File: config.mk
export PLATFORM = ihp-sg13g2
export DESIGN_NAME = vec_demux16b2
export DESIGN_NICKNAME = d
export VERILOG_FILES = /design/src/rtl/vec_pkg.sv /design/src/rtl/stream_reg.sv /design/src/rtl/vec_demux16b2.sv
export SDC_FILE = /design/constraint.sdc
export NUM_CORES = 1
export LEC_CHECK = 0
export BUFFER_PORTS_ARGS = -buffer_cell sg13g2_buf_1
export CORE_ASPECT_RATIO = 1.4
export CORE_MARGIN = 35
export CORE_UTILIZATION = 35
export CTS_CLUSTER_SIZE = 5
export DETAILED_ROUTE_END_ITERATION = 10
export SLEW_MARGIN = 10
export SYNTH_ARGS = -nofsm -noshare
export SYNTH_HDL_FRONTEND = slang
export SYNTH_HIERARCHICAL = 1
export SYNTH_SLANG_ARGS = --single-unit
File: constraint.sdc
create_clock -name clk -period 1.8 [get_ports clk]
set_clock_uncertainty 0.15 [all_clocks]
set_input_delay 0.09 -clock clk [delete_from_list [all_inputs] [get_ports clk]]
set_output_delay 0.09 -clock clk [all_outputs]
set_load 0.05 [all_outputs]
File: src/rtl/vec_pkg.sv
// Shared state encodings, output-select codes and default widths for the
// vector-datapath steering blocks.
package vec_pkg;

  typedef enum logic [1:0] {
    IDLE  = 2'b00,
    ROUTE = 2'b01,
    DRAIN = 2'b10
  } state_e;

  localparam logic SEL_A = 1'b0;
  localparam logic SEL_B = 1'b1;

  localparam int DEF_WIDTH = 16;
  localparam int DEF_LEN_W = 8;

endpackage

File: src/rtl/stream_reg.sv
// One-entry valid/ready output register: load wins over consume, so a
// same-cycle consume+load leaves the register full with the new element.
module stream_reg #(
  parameter int WIDTH = 16
) (
  input  logic             clk,
  input  logic             rst,
  input  logic             load,
  input  logic [WIDTH-1:0] load_data,
  input  logic             ready,
  output logic             valid,
  output logic [WIDTH-1:0] data
);

  always_ff @(posedge clk or posedge rst) begin
    if (rst) begin
      valid <= 1'b0;
      data  <= '0;
    end else if (load) begin
      valid <= 1'b1;
      data  <= load_data;
    end else if (ready) begin
      valid <= 1'b0;
    end
  end

endmodule

File: src/rtl/vec_demux16b2.sv
// Burst-oriented 1-to-2 stream demultiplexer: a command picks output A or B
// and a length, then exactly that many elements are steered there.
module vec_demux16b2
  import vec_pkg::*;
#(
  parameter int WIDTH = DEF_WIDTH,
  parameter int LEN_W = DEF_LEN_W
) (
  input  logic             clk,
  input  logic             rst,
  input  logic             cmd_valid,
  output logic             cmd_ready,
  input  logic             cmd_sel,
  input  logic [LEN_W-1:0] cmd_len,
  input  logic             in_valid,
  output logic             in_ready,
  input  logic [WIDTH-1:0] in_data,
  output logic             a_valid,
  input  logic             a_ready,
  output logic [WIDTH-1:0] a_data,
  output logic             b_valid,
  input  logic             b_ready,
  output logic [WIDTH-1:0] b_data,
  output logic             busy,
  output logic             done
);

  state_e           state, state_next;
  logic [LEN_W-1:0] count, count_next;
  logic             sel_q, sel_next;
  logic             done_next;
  logic             x_valid, x_ready;
  logic             xfer, load_a, load_b;

  assign x_valid = (sel_q == SEL_B) ? b_valid : a_valid;
  assign x_ready = (sel_q == SEL_B) ? b_ready : a_ready;

  // busy is registered from the next state so it always equals (state != IDLE)
  always_ff @(posedge clk or posedge rst) begin
    if (rst) begin
      state <= IDLE;
      count <= '0;
      sel_q <= SEL_A;
      done  <= 1'b0;
      busy  <= 1'b0;
    end else begin
      state <= state_next;
      count <= count_next;
      sel_q <= sel_next;
      done  <= done_next;
      busy  <= (state_next != IDLE);
    end
  end

  always_comb begin
    state_next = state;
    count_next = count;
    sel_next   = sel_q;
    done_next  = 1'b0;
    case (state)
      IDLE: begin
        if (cmd_valid) begin
          if (cmd_len == '0) begin
            done_next = 1'b1;
          end else begin
            sel_next   = cmd_sel;
            count_next = cmd_len;
            state_next = ROUTE;
          end
        end
      end
      ROUTE: begin
        if (xfer) begin
          count_next = count - LEN_W'(1);
          if (count == LEN_W'(1)) state_next = DRAIN;
        end
      end
      DRAIN: begin
        if (x_valid && x_ready) begin
          state_next = IDLE;
          done_next  = 1'b1;
        end
      end
      default: state_next = IDLE;
    endcase
  end

  // in_ready depends only on the selected output register, never on in_valid
  always_comb begin
    cmd_ready = (state == IDLE);
    in_ready  = (state == ROUTE) && (!x_valid || x_ready);
    xfer      = in_valid && in_ready;
    load_a    = xfer && (sel_q == SEL_A);
    load_b    = xfer && (sel_q == SEL_B);
  end

  stream_reg #(.WIDTH(WIDTH)) u_reg_a (
    .clk       (clk),
    .rst       (rst),
    .load      (load_a),
    .load_data (in_data),
    .ready     (a_ready),
    .valid     (a_valid),
    .data      (a_data)
  );

  stream_reg #(.WIDTH(WIDTH)) u_reg_b (
    .clk       (clk),
    .rst       (rst),
    .load      (load_b),
    .load_data (in_data),
    .ready     (b_ready),
    .valid     (b_valid),
    .data      (b_data)
  );

endmodule

# Word level (Yosys, flattened, before mapping)
# Cells that the tools add are included.
# totals
register_bits	47
input_bits	31
word_cells	53
# op_classes
addsub	1
n_eq_ne	6
mux	20
bitwise	2
n_reduce_logical	15
# ops
op	count
8-bit 2-to-1 mux	3
8-bit one-hot mux with 2 select lines	1
2-bit 2-to-1 mux	5
1-bit 2-to-1 mux	9
8-bit by 1-bit equality test with 1-bit output, second input constant	1
8-bit zero test	1
2-bit nonzero test	4
8-bit by 1-bit subtractor with 8-bit output, second input constant	1
2-bit inequality test, second input constant	3
2-bit one-hot mux with 3 select lines	1
1-bit logical AND	5
4-bit AND reduction	1
3-bit AND reduction	1
2-bit by 1-bit equality test with 1-bit output, second input constant	1
2-bit equality test, second input constant	1
2-bit zero test	1
1-bit NOT	2
1-bit one-hot mux with 2 select lines	1
1-bit zero test	1
1-bit logical OR	1

# Longest topological paths before layout
# Gate-level depths: netlist (run 1).
# logic_depth
ltp_word	8
ltp_mapped	7
depth_no_buf	5

# Cells and area by module
# The synthesis (run 1) kept the hierarchy.
# modules_own_cells
module	n_inst	cells_per_inst	area_each_um2	seq_area_each_um2
stream_reg	2	38	1250.1	832.8
vec_demux16b2	1	92	1416.9	636.9

# Worst setup path after synthesis (run 1)
# OpenSTA, ideal clock, no wires.
# synth_path
path_kind	register to register
from	register u_reg_b.valid
to	register u_reg_a.data[10]
arrival_time_ns	1.722
required_time_ns	1.527
slack_ns	-0.196
path_stages_with_launch	8
path_buffers	2
period_less_slack_ns	1.996
cell_sequence	dfrbpq_1 and2_2 a221oi_1 nand2_1 nor2_1 buf_16 buf_16 mux2_1
# synth_via
elab_chain_cells	6
# synth_rtl
element	line_no	text
from (decl)	stream_reg.sv:11	output logic valid,
from (signal assigned)	stream_reg.sv:17	valid <= 1'b0;
from (signal assigned)	stream_reg.sv:20	valid <= 1'b1;
from (signal assigned)	stream_reg.sv:23	valid <= 1'b0;
1-bit 2-to-1 mux	vec_demux16b2.sv:35	assign x_valid = (sel_q == SEL_B) ? b_valid : a_valid;
1-bit zero test	vec_demux16b2.sv:91	in_ready = (state == ROUTE) && (!x_valid || x_ready);
1-bit logical OR	vec_demux16b2.sv:91	
1-bit logical AND	vec_demux16b2.sv:91	
named net in_ready	vec_demux16b2.sv:16	output logic in_ready,
1-bit logical AND	vec_demux16b2.sv:92	xfer = in_valid && in_ready;
1-bit logical AND	vec_demux16b2.sv:93	load_a = xfer && (sel_q == SEL_A);
named net load_a	vec_demux16b2.sv:33	logic xfer, load_a, load_b;
to (signal assigned)	stream_reg.sv:21	data <= load_data;
to (decl)	stream_reg.sv:12	output logic [WIDTH-1:0] data
# The timed path passes the listed nets, and every way through them passes these cells.
# A chain may end at the register's enable or synchronous reset.

# Worst setup path in the final report (run 1)
# layout_path
from	input port a_ready
to	register u_reg_b.data[13]
# layout_via
elab_chain_cells	5
# layout_rtl
element	line_no	text
from (decl)	vec_demux16b2.sv:19	input logic a_ready,
1-bit 2-to-1 mux	vec_demux16b2.sv:36	assign x_ready = (sel_q == SEL_B) ? b_ready : a_ready;
1-bit logical OR	vec_demux16b2.sv:91	
1-bit logical AND	vec_demux16b2.sv:91	
1-bit logical AND	vec_demux16b2.sv:92	
1-bit logical AND	vec_demux16b2.sv:94	load_b = xfer && (sel_q == SEL_B);
named net load_b	vec_demux16b2.sv:33	
to (signal assigned)	stream_reg.sv:21	
to (decl)	stream_reg.sv:12	
# The timed path passes the listed nets, and every way through them passes these cells.

==> flow_summary.toml, run 1 <==
[status]
status = "finished clean"

[floorplan]
die-area_sq_mm = 0.03111
io_pins = 69
start_util = 0.3627
coreArea_sq_mm = 0.01080
num_tap_cells = 0
fp-row-count = 32
die_h_um = 195.2
die_w_um = 159.4

[detailed_routing]
drt_iter0_markers = 87
dr_wl_metal4_um = 55
metal3_length_mm = 4.457
routed_via_density = 5.603
ant_nets = 0
wl_mm = 8.947
vias = 1608
first_pass_iters = 4
wire_per_inst_um = 31.17
wl_metal2_mm = 4.434
drc = 0

[clocking]
clk_pin_slew_ps = 50
cts.path.max_buffers = 2
cts_sinks = 47
cts.htree.levels = 3
clkLatencyLatePin_ps = 230
cts_made_buffers = 9
tritoncts = "done"
cts-root-buf = "buf_4"

[layout]
fin_area_sq_mm = 0.004961
fin_nets = 314
final_cell_mix = "85 x buf_1, 45 x dfrbpq_1, 31 x dlygate4sd3_1"
syn_to_final_growth_pct = 26.63
layout_commonest_cell = "buf_1"
drive_gt1_frac = 0.1115
final_util = 0.4593
diodes = 0

[yosys]
synth_mux_area_frac = 0.1644
synth_area_sq_mm = 0.003917
synth_comb_area_leader = "multiplexers"
synth_nets = 199
yosys.area_share.xor_xnor = 0
synth-seq-area-share = 0.5878
synth_top_area_share = 0.5878
synth_simple_gate_area_share = 0.08986
synth-compound-area-share = 0.08564
netlist_instances = 168
yosysWarnings = 5
synth_cell_types = 25
synth_area_leaders = "dfrbpq_1 59%, mux2_1 8.8%, mux2_2 7.6%"
syn_area_per_cell_sq_um = 23.32
ys_seq_elements = 47
synth_top_area_cell = "dfrbpq_1"
synth-main-ff-cell = "dfrbpq_1"

[sta]
fin_crit_sh = 0.8614
hold_viol_final = 0
worstMarginPinSlew_ps = 300.1
fmax_mhz = 644.9
fanout_violations = 0
holdWs_ps = 158.3
rsz0062_at_grt = "false"
drv_slew = 0
setup_viol = 0
timing.final.ws_setup_ps = 249.5
min_period_ps = 1551
slew-limit-headroom = 0.8803

[flow_run]
cap_viol_max_count = 0

[grt]
grt_pass1_wl_mm = 13.27
grt_max_degree = 9
grt_util_all_layers = 0.03964
overflow = 0
antenna_found_initial = 0
grt_pass1_vias = 1780

[critical_path]
worstPathMaxFanout = 8
start_kind = "input port"
cp_common_cell = "buf_1"
crit_arrival_ps = 1510
cp-end-kind = "flip-flop"
cp_top_family = "buffers and inverters"
cpPeakStageDelay_ps = 350
cp.required_ps = 1760
path_class = "in2reg"
path_buf_inv = 4
slowest_stage = "dlygate4sd3_1"
path_cells = "dlygate4sd3_1 -> buf_1 -> inv_1 -> a221oi_1 -> and2_1 -> buf_1 -> mux2_2"

[pwr]
vdd_drop_max_mv = 4.128
p_per_area_mw_per_mm2 = 873.7
swShare = 0.3404
power.leakage_nw = 397.1
pwr-share-comb = 0.379
p_int_mw = 2.858
net-switching-power_mw = 1.476
p_clk_frac = 0.103
seq_power_share = 0.518

[worst_hold_path]
hold_class = "reg2reg"

[placement]
dp_slack_ps = 268.8
place_congestion = 0.5561
io_buffers = 68
placed_cell_area_sq_mm = 0.004282
dp_hpwl_mm = 6.908
## registers in the layout, summed over array words and instances (netlist names)
| name | flops |
|---|---|
| u_reg_a/valid | 1 |
| u_reg_a/data | 16 |
| done | 1 |
| sel_q | 1 |
| u_reg_b/data | 16 |
| count | 8 |
| u_reg_b/valid | 1 |
| busy | 1 |
| state | 2 |
## power by group through the flow
stage | sequential [mW] | clock, mW | combinational (mW)
final | 2.25 | 0.445 | 1.64
after global routing | 2.29 | 0.508 | 1.76
after CTS | 2.25 | 0.468 | 1.67
after detailed placement | 2.26 | 0 | 1.63
after global placement | 2.26 | 0 | 1.60
after floorplan | 2.86 | 0 | 0.724
## worst register-to-register path, delay by kind of cell (launching register included)
| family | cells | stage delay, ps |
|---|---|---|
| simple gates | 2 | 310 |
| compound gates | 1 | 280 |
| buf+inv | 1 | 240 |
| mux | 1 | 230 |
| flops | 1 | 220 |
## area by class of cell
class                           instances  area, sq um
Clock inverter                          1        5.443
Inverter                               11        59.88
Timing Repair Buffer                  111         1087
Fill cell                             627         5839
Multi-Input combinational cell        103         1335
Clock buffer                           14        166.9
Sequential cell                        47         2306
## synthesized netlist by cell type (all sizes together) (3+ instances only)
| cell | instances |
|---|---|
| dfrbpq | 47 |
| mux2 | 34 |
| o21ai | 17 |
| inv | 11 |
| and2 | 9 |
| buf | 7 |
| a21oi | 6 |
| a22oi | 5 |
| nand2 | 5 |
| nand3 | 5 |
| nor2 | 5 |
| nor4 | 5 |
| a21o | 3 |
## timing repair
action / in CTS / in global routing
hold buffers: 30 / 1
resized for setup: 0 / 0
endpoints found under the hold margin: 47 / 1
setup buffers: 0 / 0
## metrics by stage
stage	power, mW	setup TNS, ps	instances
3_3_place_gp	3.866	0	241
4_1_cts	4.392	0	286
5_1_grt	4.558	0	287
6_report	4.334	0	287
3_5_place_dp	3.883	0	241
2_1_floorplan	3.584	-882.2	168
## worst paths after layout
| check | startpoint | end | slack (ps) | depth (start not counted) |
|---|---|---|---|---|
| min reg2reg | count[6] | count[6] | 160 | 2 |
| max in group asynchronous | rst | count[3] | 740 | 4 |
| min | count[6] | count[6] | 160 | 2 |
| max | a_ready | u_reg_b/data[13] | 250 | 7 |
| max reg2reg | sel_q | u_reg_b/data[13] | 250 | 5 |
| min in group asynchronous | rst | u_reg_a/valid | 330 | 3 |
## per-layer routing
| metal | up-vias | part of all wire | track usage |
|---|---|---|---|
| Metal5 | - | 0 | 0 |
| Metal4 | 0 | 0.0061 | 0 |
| Metal2 | 727 | 0.50 | 0.09159 |
| Metal3 | 16 | 0.50 | 0.06920 |
| Metal1 | 865 | - | - |
## kinds of logic (layout without fill, tap and decap cells)
logic type | Yosys count | in the layout
multiplexers | 34 | 34
buffers and inverters | 18 | 137
AND/OR/NAND/NOR | 36 | 36
AO/OA/AOI/OAI | 33 | 33
flip-flops | 47 | 47
No activity file was read; power rests on OpenSTA's default activity.
==> run 2, diff against run 1 <==
--- a/config.mk
+++ b/config.mk
@@ -11,7 +11,8 @@
 export CORE_UTILIZATION = 35
 export CTS_CLUSTER_SIZE = 5
 export DETAILED_ROUTE_END_ITERATION = 10
-export SLEW_MARGIN = 10
+export PLACE_DENSITY_LB_ADDON = 0.12
+export SLEW_MARGIN = 20
 export SYNTH_ARGS = -nofsm -noshare
 export SYNTH_HDL_FRONTEND = slang
 export SYNTH_HIERARCHICAL = 1
==> run 2 against run 1 <==
Hold slack got worse by 140 ps. Non-clock buffer count fell by 3. Maximum frequency barely moved. Die area did not move. Design area fell by 0.66%. Critical endpoint is now u_reg_a/data[0].
==> flow_summary.toml, run 2 (same netlist as run 1, synthesis figures left out) <==
[status]
status = "finished clean"

[clocking]
cts.htree.levels = 3
cts_made_buffers = 9
cts.path.max_buffers = 2
clkLatencyLatePin_ps = 230
hold_buffers = 29
tritoncts = "done"
clk_pin_slew_ps = 50
postCtsSetupBuffers = 0
cts-resized-gates = 0
cts_sinks = 47
cts-root-buf = "buf_4"

[placement]
io_buffers = 68
dp_hpwl_mm = 7.444
dpl.cell_count = 240
place_congestion = 0.5086
placed_cell_area_sq_mm = 0.004282

[pwr]
p_per_area_mw_per_mm2 = 880.6
p_int_mw = 2.849
pwr-share-comb = 0.378
power.leakage_nw = 397.3
p_clk_frac = 0.104
vdd_drop_max_mv = 5.171
net-switching-power_mw = 1.490
seq_power_share = 0.518
fin_total_pwr_mw = 4.339
swShare = 0.3433

[floorplan]
coreArea_sq_mm = 0.01080
io_pins = 69
die_h_um = 195.2
die_w_um = 159.4
num_tap_cells = 0
start_util = 0.3627
die-area_sq_mm = 0.03111
fp-row-count = 32

[sta]
fin_crit_sh = 0.8613
hold_viol_final = 0
setup_viol = 0
worstMarginPinSlew_ps = 375.6
slew-limit-headroom = 0.8502
min_period_ps = 1550
fanout_violations = 0
fmax_mhz = 645.1
rsz0062_at_grt = "false"
drv_slew = 0

[layout]
fin_area_sq_mm = 0.004928
diodes = 0
syn_to_final_growth_pct = 25.80
fin_nets = 311
final_cell_mix = "80 x buf_1, 45 x dfrbpq_1, 29 x dlygate4sd3_1"
final_util = 0.4563
final_cells = 284
layout_commonest_cell = "buf_1"
drive_gt1_frac = 0.1268
top_regs = "u_reg_a/data x16, u_reg_b/data x16, count x8"

[worst_hold_path]
hold_class = "in2reg"

[critical_path]
path_buf_inv = 1
path_class = "reg2reg"
path_cells = "nand2b_1 -> a221oi_1 -> nand2_1 -> nor2_2 -> buf_2 -> mux2_2"
start_kind = "flip-flop"
cpPeakStageDelay_ps = 220
worstPathMaxFanout = 7
crit_arrival_ps = 1520
cp_top_family = "simple AND/OR/NAND/NOR gates"
cp-end-kind = "flip-flop"
slowest_stage = "dfrbpq_1"
cp.required_ps = 1770

[detailed_routing]
first_pass_iters = 4
drt_iter0_markers = 65
ant_nets = 0
vias = 1617
routed_via_density = 5.694
wl_mm = 9.126
drc = 0
wire_per_inst_um = 32.13

[grt]
grt_pass1_vias = 1796
grt_util_all_layers = 0.04082
overflow = 0
antenna_found_initial = 0
grt_max_degree = 9
grt_pass1_wl_mm = 13.61

[flow_run]
cap_viol_max_count = 0
==> run 2: cell types whose count changed in the layout (fill, tap and decap cells not counted) <==
cell           change
buf_1              -5
dlygate4sd3_1      -2
buf_2              +4
==> run 2: per-layer routing <==
metal	GRT usage	up-vias	routed length, um
Metal2	0.1075	742	5209
Metal4	0	0	105
Metal5	0	-	0
Metal1	-	857	-
Metal3	0.06094	18	3811
==> run 2: layout make-up <==
class | count | area (sq um)
Fill cell | 632 | 5871
Multi-Input combinational cell | 103 | 1335
Timing Repair Buffer | 108 | 1054
Inverter | 11 | 59.88
Clock inverter | 1 | 5.443
Sequential cell | 47 | 2306
Clock buffer | 14 | 166.9
==> run 2: power by group through the flow <==
| stage | Clock (mW) | Sequential, mW | Combinational [mW] |
|---|---|---|---|
| 6_report | 0.451 | 2.25 | 1.64 |
| 5_1_grt | 0.509 | 2.29 | 1.76 |
| 4_1_cts | 0.467 | 2.26 | 1.67 |
| 3_5_place_dp | 0 | 2.27 | 1.64 |
| 3_3_place_gp | 0 | 2.27 | 1.63 |
| 2_1_floorplan | 0 | 2.86 | 0.724 |
==> run 2: tightest hold or removal path: cells and delay by family <==
family	cells	cell delay, ps
and+or+nand+nor	3	210
buffers and inverters	1	70
==> run 2: stage by stage <==
| stage | hold slack [ps] | setup TNS, ps | setup WS, ps |
|---|---|---|---|
| after global placement | 140.4 | 0 | 278.4 |
| after CTS | 12.06 | 0 | 218.5 |
| after global routing | 26.78 | 0 | 94.20 |
| after detailed placement | 144.9 | 0 | 229.7 |
| final | 22.62 | 0 | 249.7 |
| after floorplan | 69.09 | -882.2 | -75.99 |
==> run 2: worst paths after layout <==
path / start / to / slack [ps] / cells past startpoint
max: state[1] / u_reg_a/data[0] / 250 / 6
max in group asynchronous: rst / u_reg_b/data[12] / 730 / 4
max reg2reg: state[1] / u_reg_a/data[0] / 250 / 6
min: in_valid / state[1] / 20 / 4
min reg2reg: state[0] / done / 160 / 1
min in group asynchronous: rst / u_reg_a/data[14] / 330 / 3
==> run 3, diff against run 2 <==
--- a/config.mk
+++ b/config.mk
@@ -15,5 +15,4 @@
 export SLEW_MARGIN = 20
 export SYNTH_ARGS = -nofsm -noshare
 export SYNTH_HDL_FRONTEND = slang
-export SYNTH_HIERARCHICAL = 1
 export SYNTH_SLANG_ARGS = --single-unit
==> run 3 against run 2 <==
Wire length decreased by 3.7%. Largest power group unchanged. Sequential power about the same. Synthesized area down 4.1%. Critical path depth unchanged. Synthesized cell count increased by 0.60%. Critical path type is now in2reg. Global-route usage fell by 0.082 points. Setup slack better by 49 ps. First-iteration DRC count is the same. Via count rose by 1.8%.
==> flow_summary.toml, run 3 <==
[yosys]
synth-main-ff-cell = "dfrbpq_1"
yosysMostFrequentCell = "dfrbpq_1"
syn_area_per_cell_sq_um = 22.22
synth_top_area_share = 0.6131
synth_area_sq_mm = 0.003756
synthTopCellsByCount = "47 x dfrbpq_1, 33 x mux2_1, 16 x o21ai_1, 10 x a21oi_1, 9 x nor2_1"
synth_area_leaders = "dfrbpq_1 61%, mux2_1 16%, o21ai_1 3.9%"
synth_top_area_cell = "dfrbpq_1"
yosysWarnings = 1
ys_seq_elements = 47
synth_cell_types = 30
synth-seq-area-share = 0.6131
netlist_instances = 169
synth_nets = 200

[grt]
grt_pass1_wl_mm = 12.94
overflow = 0
grt_pass1_vias = 1796
grt_util_all_layers = 0.03999
antenna_found_initial = 0
grt_max_degree = 9

[layout]
layout_commonest_cell = "buf_1"
diodes = 0
fin_nets = 322
top_regs = "u_reg_a.data x16, u_reg_b.data x16, count x8"
nFillCells = 588
drive_gt1_frac = 0.05517
syn_to_final_growth_pct = 31.21
final_cell_mix = "86 x buf_1, 47 x dfrbpq_1, 33 x mux2_1"

[critical_path]
start_kind = "input port"
worstPathMaxFanout = 2
cp.required_ps = 1760
crit_arrival_ps = 1460
path_class = "in2reg"
cp-end-kind = "flip-flop"

[floorplan]
start_util = 0.3669
coreArea_sq_mm = 0.01024
die_w_um = 157.6
io_pins = 69
fp-row-count = 31
die_h_um = 192.6
die-area_sq_mm = 0.03034
num_tap_cells = 0

[clocking]
cts-root-buf = "buf_4"
cts_sinks = 47
tritoncts = "done"
cts.path.max_buffers = 2
clkLatencyLatePin_ps = 230
postCtsSetupBuffers = 0
clk_pin_slew_ps = 50
cts-resized-gates = 0
hold_buffers = 30
cts_made_buffers = 9
cts.htree.levels = 3

[detailed_routing]
drt_iter0_markers = 65
vias = 1646
wire_per_inst_um = 30.31
ant_nets = 0
routed_via_density = 5.676
drc = 0
first_pass_iters = 4
wl_mm = 8.790

[sta]
fmax_mhz = 666.2
setup_tns_ps = 0
holdWs_ps = 18.47
setup_viol = 0
min_period_ps = 1501
drv_slew = 0
worstMarginPinSlew_ps = 263.2
rsz0062_at_grt = "false"
hold_viol_final = 0
slew-limit-headroom = 0.8950
fanout_violations = 0
fin_crit_sh = 0.8339

[flow_run]
cap_viol_max_count = 0

[worst_hold_path]
hold_class = "in2reg"

[placement]
io_buffers = 68
dp_hpwl_mm = 7.181
place_congestion = 0.5510

[pwr]
p_per_area_mw_per_mm2 = 887.1
power.leakage_nw = 362.9
vdd_drop_max_mv = 4.344

[status]
status = "finished clean"
## run 3: cell count changes in the layout (fill, tap and decap cells not counted), moves of 5 or more
| cell | before | now |
|---|---|---|
| a21oi_1 | 5 | 10 |
| buf_1 | 80 | 86 |
| mux2_1 | 19 | 33 |
| mux2_2 | 15 | 1 |
| nor2_1 | 4 | 9 |
## run 3: worst paths after layout
kind / from / end / slack (ps) / depth (start not counted)
setup / recovery: cmd_len[2] / done / 300 / 6
hold / removal: cmd_len[7] / count[7] / 20 / 4
setup reg to reg: state[0] / u_reg_b.data[0] / 350 / 6
hold reg to reg: state[0] / done / 150 / 1
max in group asynchronous: rst / u_reg_b.data[2] / 590 / 5
min in group asynchronous: rst / count[3] / 360 / 3
## run 3: layout make-up
| type | count | area (sq um) | area share |
|---|---|---|---|
| flip-flops and latches | 47 | 2302 | 0.4672 |
| repair buffers | 117 | 1123 | 0.2279 |
| inverters | 8 | 43.55 | 0.008837 |
| clock buffers | 9 | 130.6 | 0.02651 |
| multi-input cells | 108 | 1323 | 0.2684 |
| clock inverters | 1 | 5.443 | 0.001105 |
## run 3: report_power, final
part | internal [mW] | switching (mW) | total, mW
Combinational | 0.577 | 1.12 | 1.70
Clock | 0.185 | 0.217 | 0.403
Sequential | 2.08 | 0.193 | 2.27
## run 3: worst max-delay path, cell delays in order
cell and delay [ps]:
dlygate4sd3_1 360, buf_1 80, nor4_1 260, nand4_1 170, dlygate4sd3_1 420, a21oi_1 80
## run 3: kinds of logic (layout without fill, tap and decap cells)
kind of cell | count (synthesis) | after routing | synth area share
flops | 47 | 47 | 0.6131
simple gates | 44 | 44 | 0.1126
mux | 34 | 34 | 0.1647
compound gates | 30 | 30 | 0.07485
buf+inv | 14 | 135 | 0.03478
## run 3: per-layer routing
layer   track usage  vias to the layer above  wire (um)
Metal5            0                        -          0
Metal4            0                        0         41
Metal1            -                      882          -
Metal2      0.09959                      756       4778
Metal3      0.06384                        8       3969
## run 3: stage by stage
| step | area, sq um | setup WS, ps | instances | utilization | power [mW] |
|---|---|---|---|---|---|
| 2_1_floorplan | 3756 | 393.6 | 169 | - | 3.548 |
| 3_3_place_gp | 4302 | 376.7 | 250 | 0.4202 | 3.986 |
| 3_5_place_dp | 4302 | 357.4 | 250 | 0.4202 | 3.986 |
| 4_1_cts | 4928 | 310.4 | 290 | 0.4814 | 4.428 |
| 5_1_grt | 4928 | 218.3 | 290 | 0.4814 | 4.594 |
| 6_report | 4928 | 298.9 | 290 | 0.4814 | 4.371 |
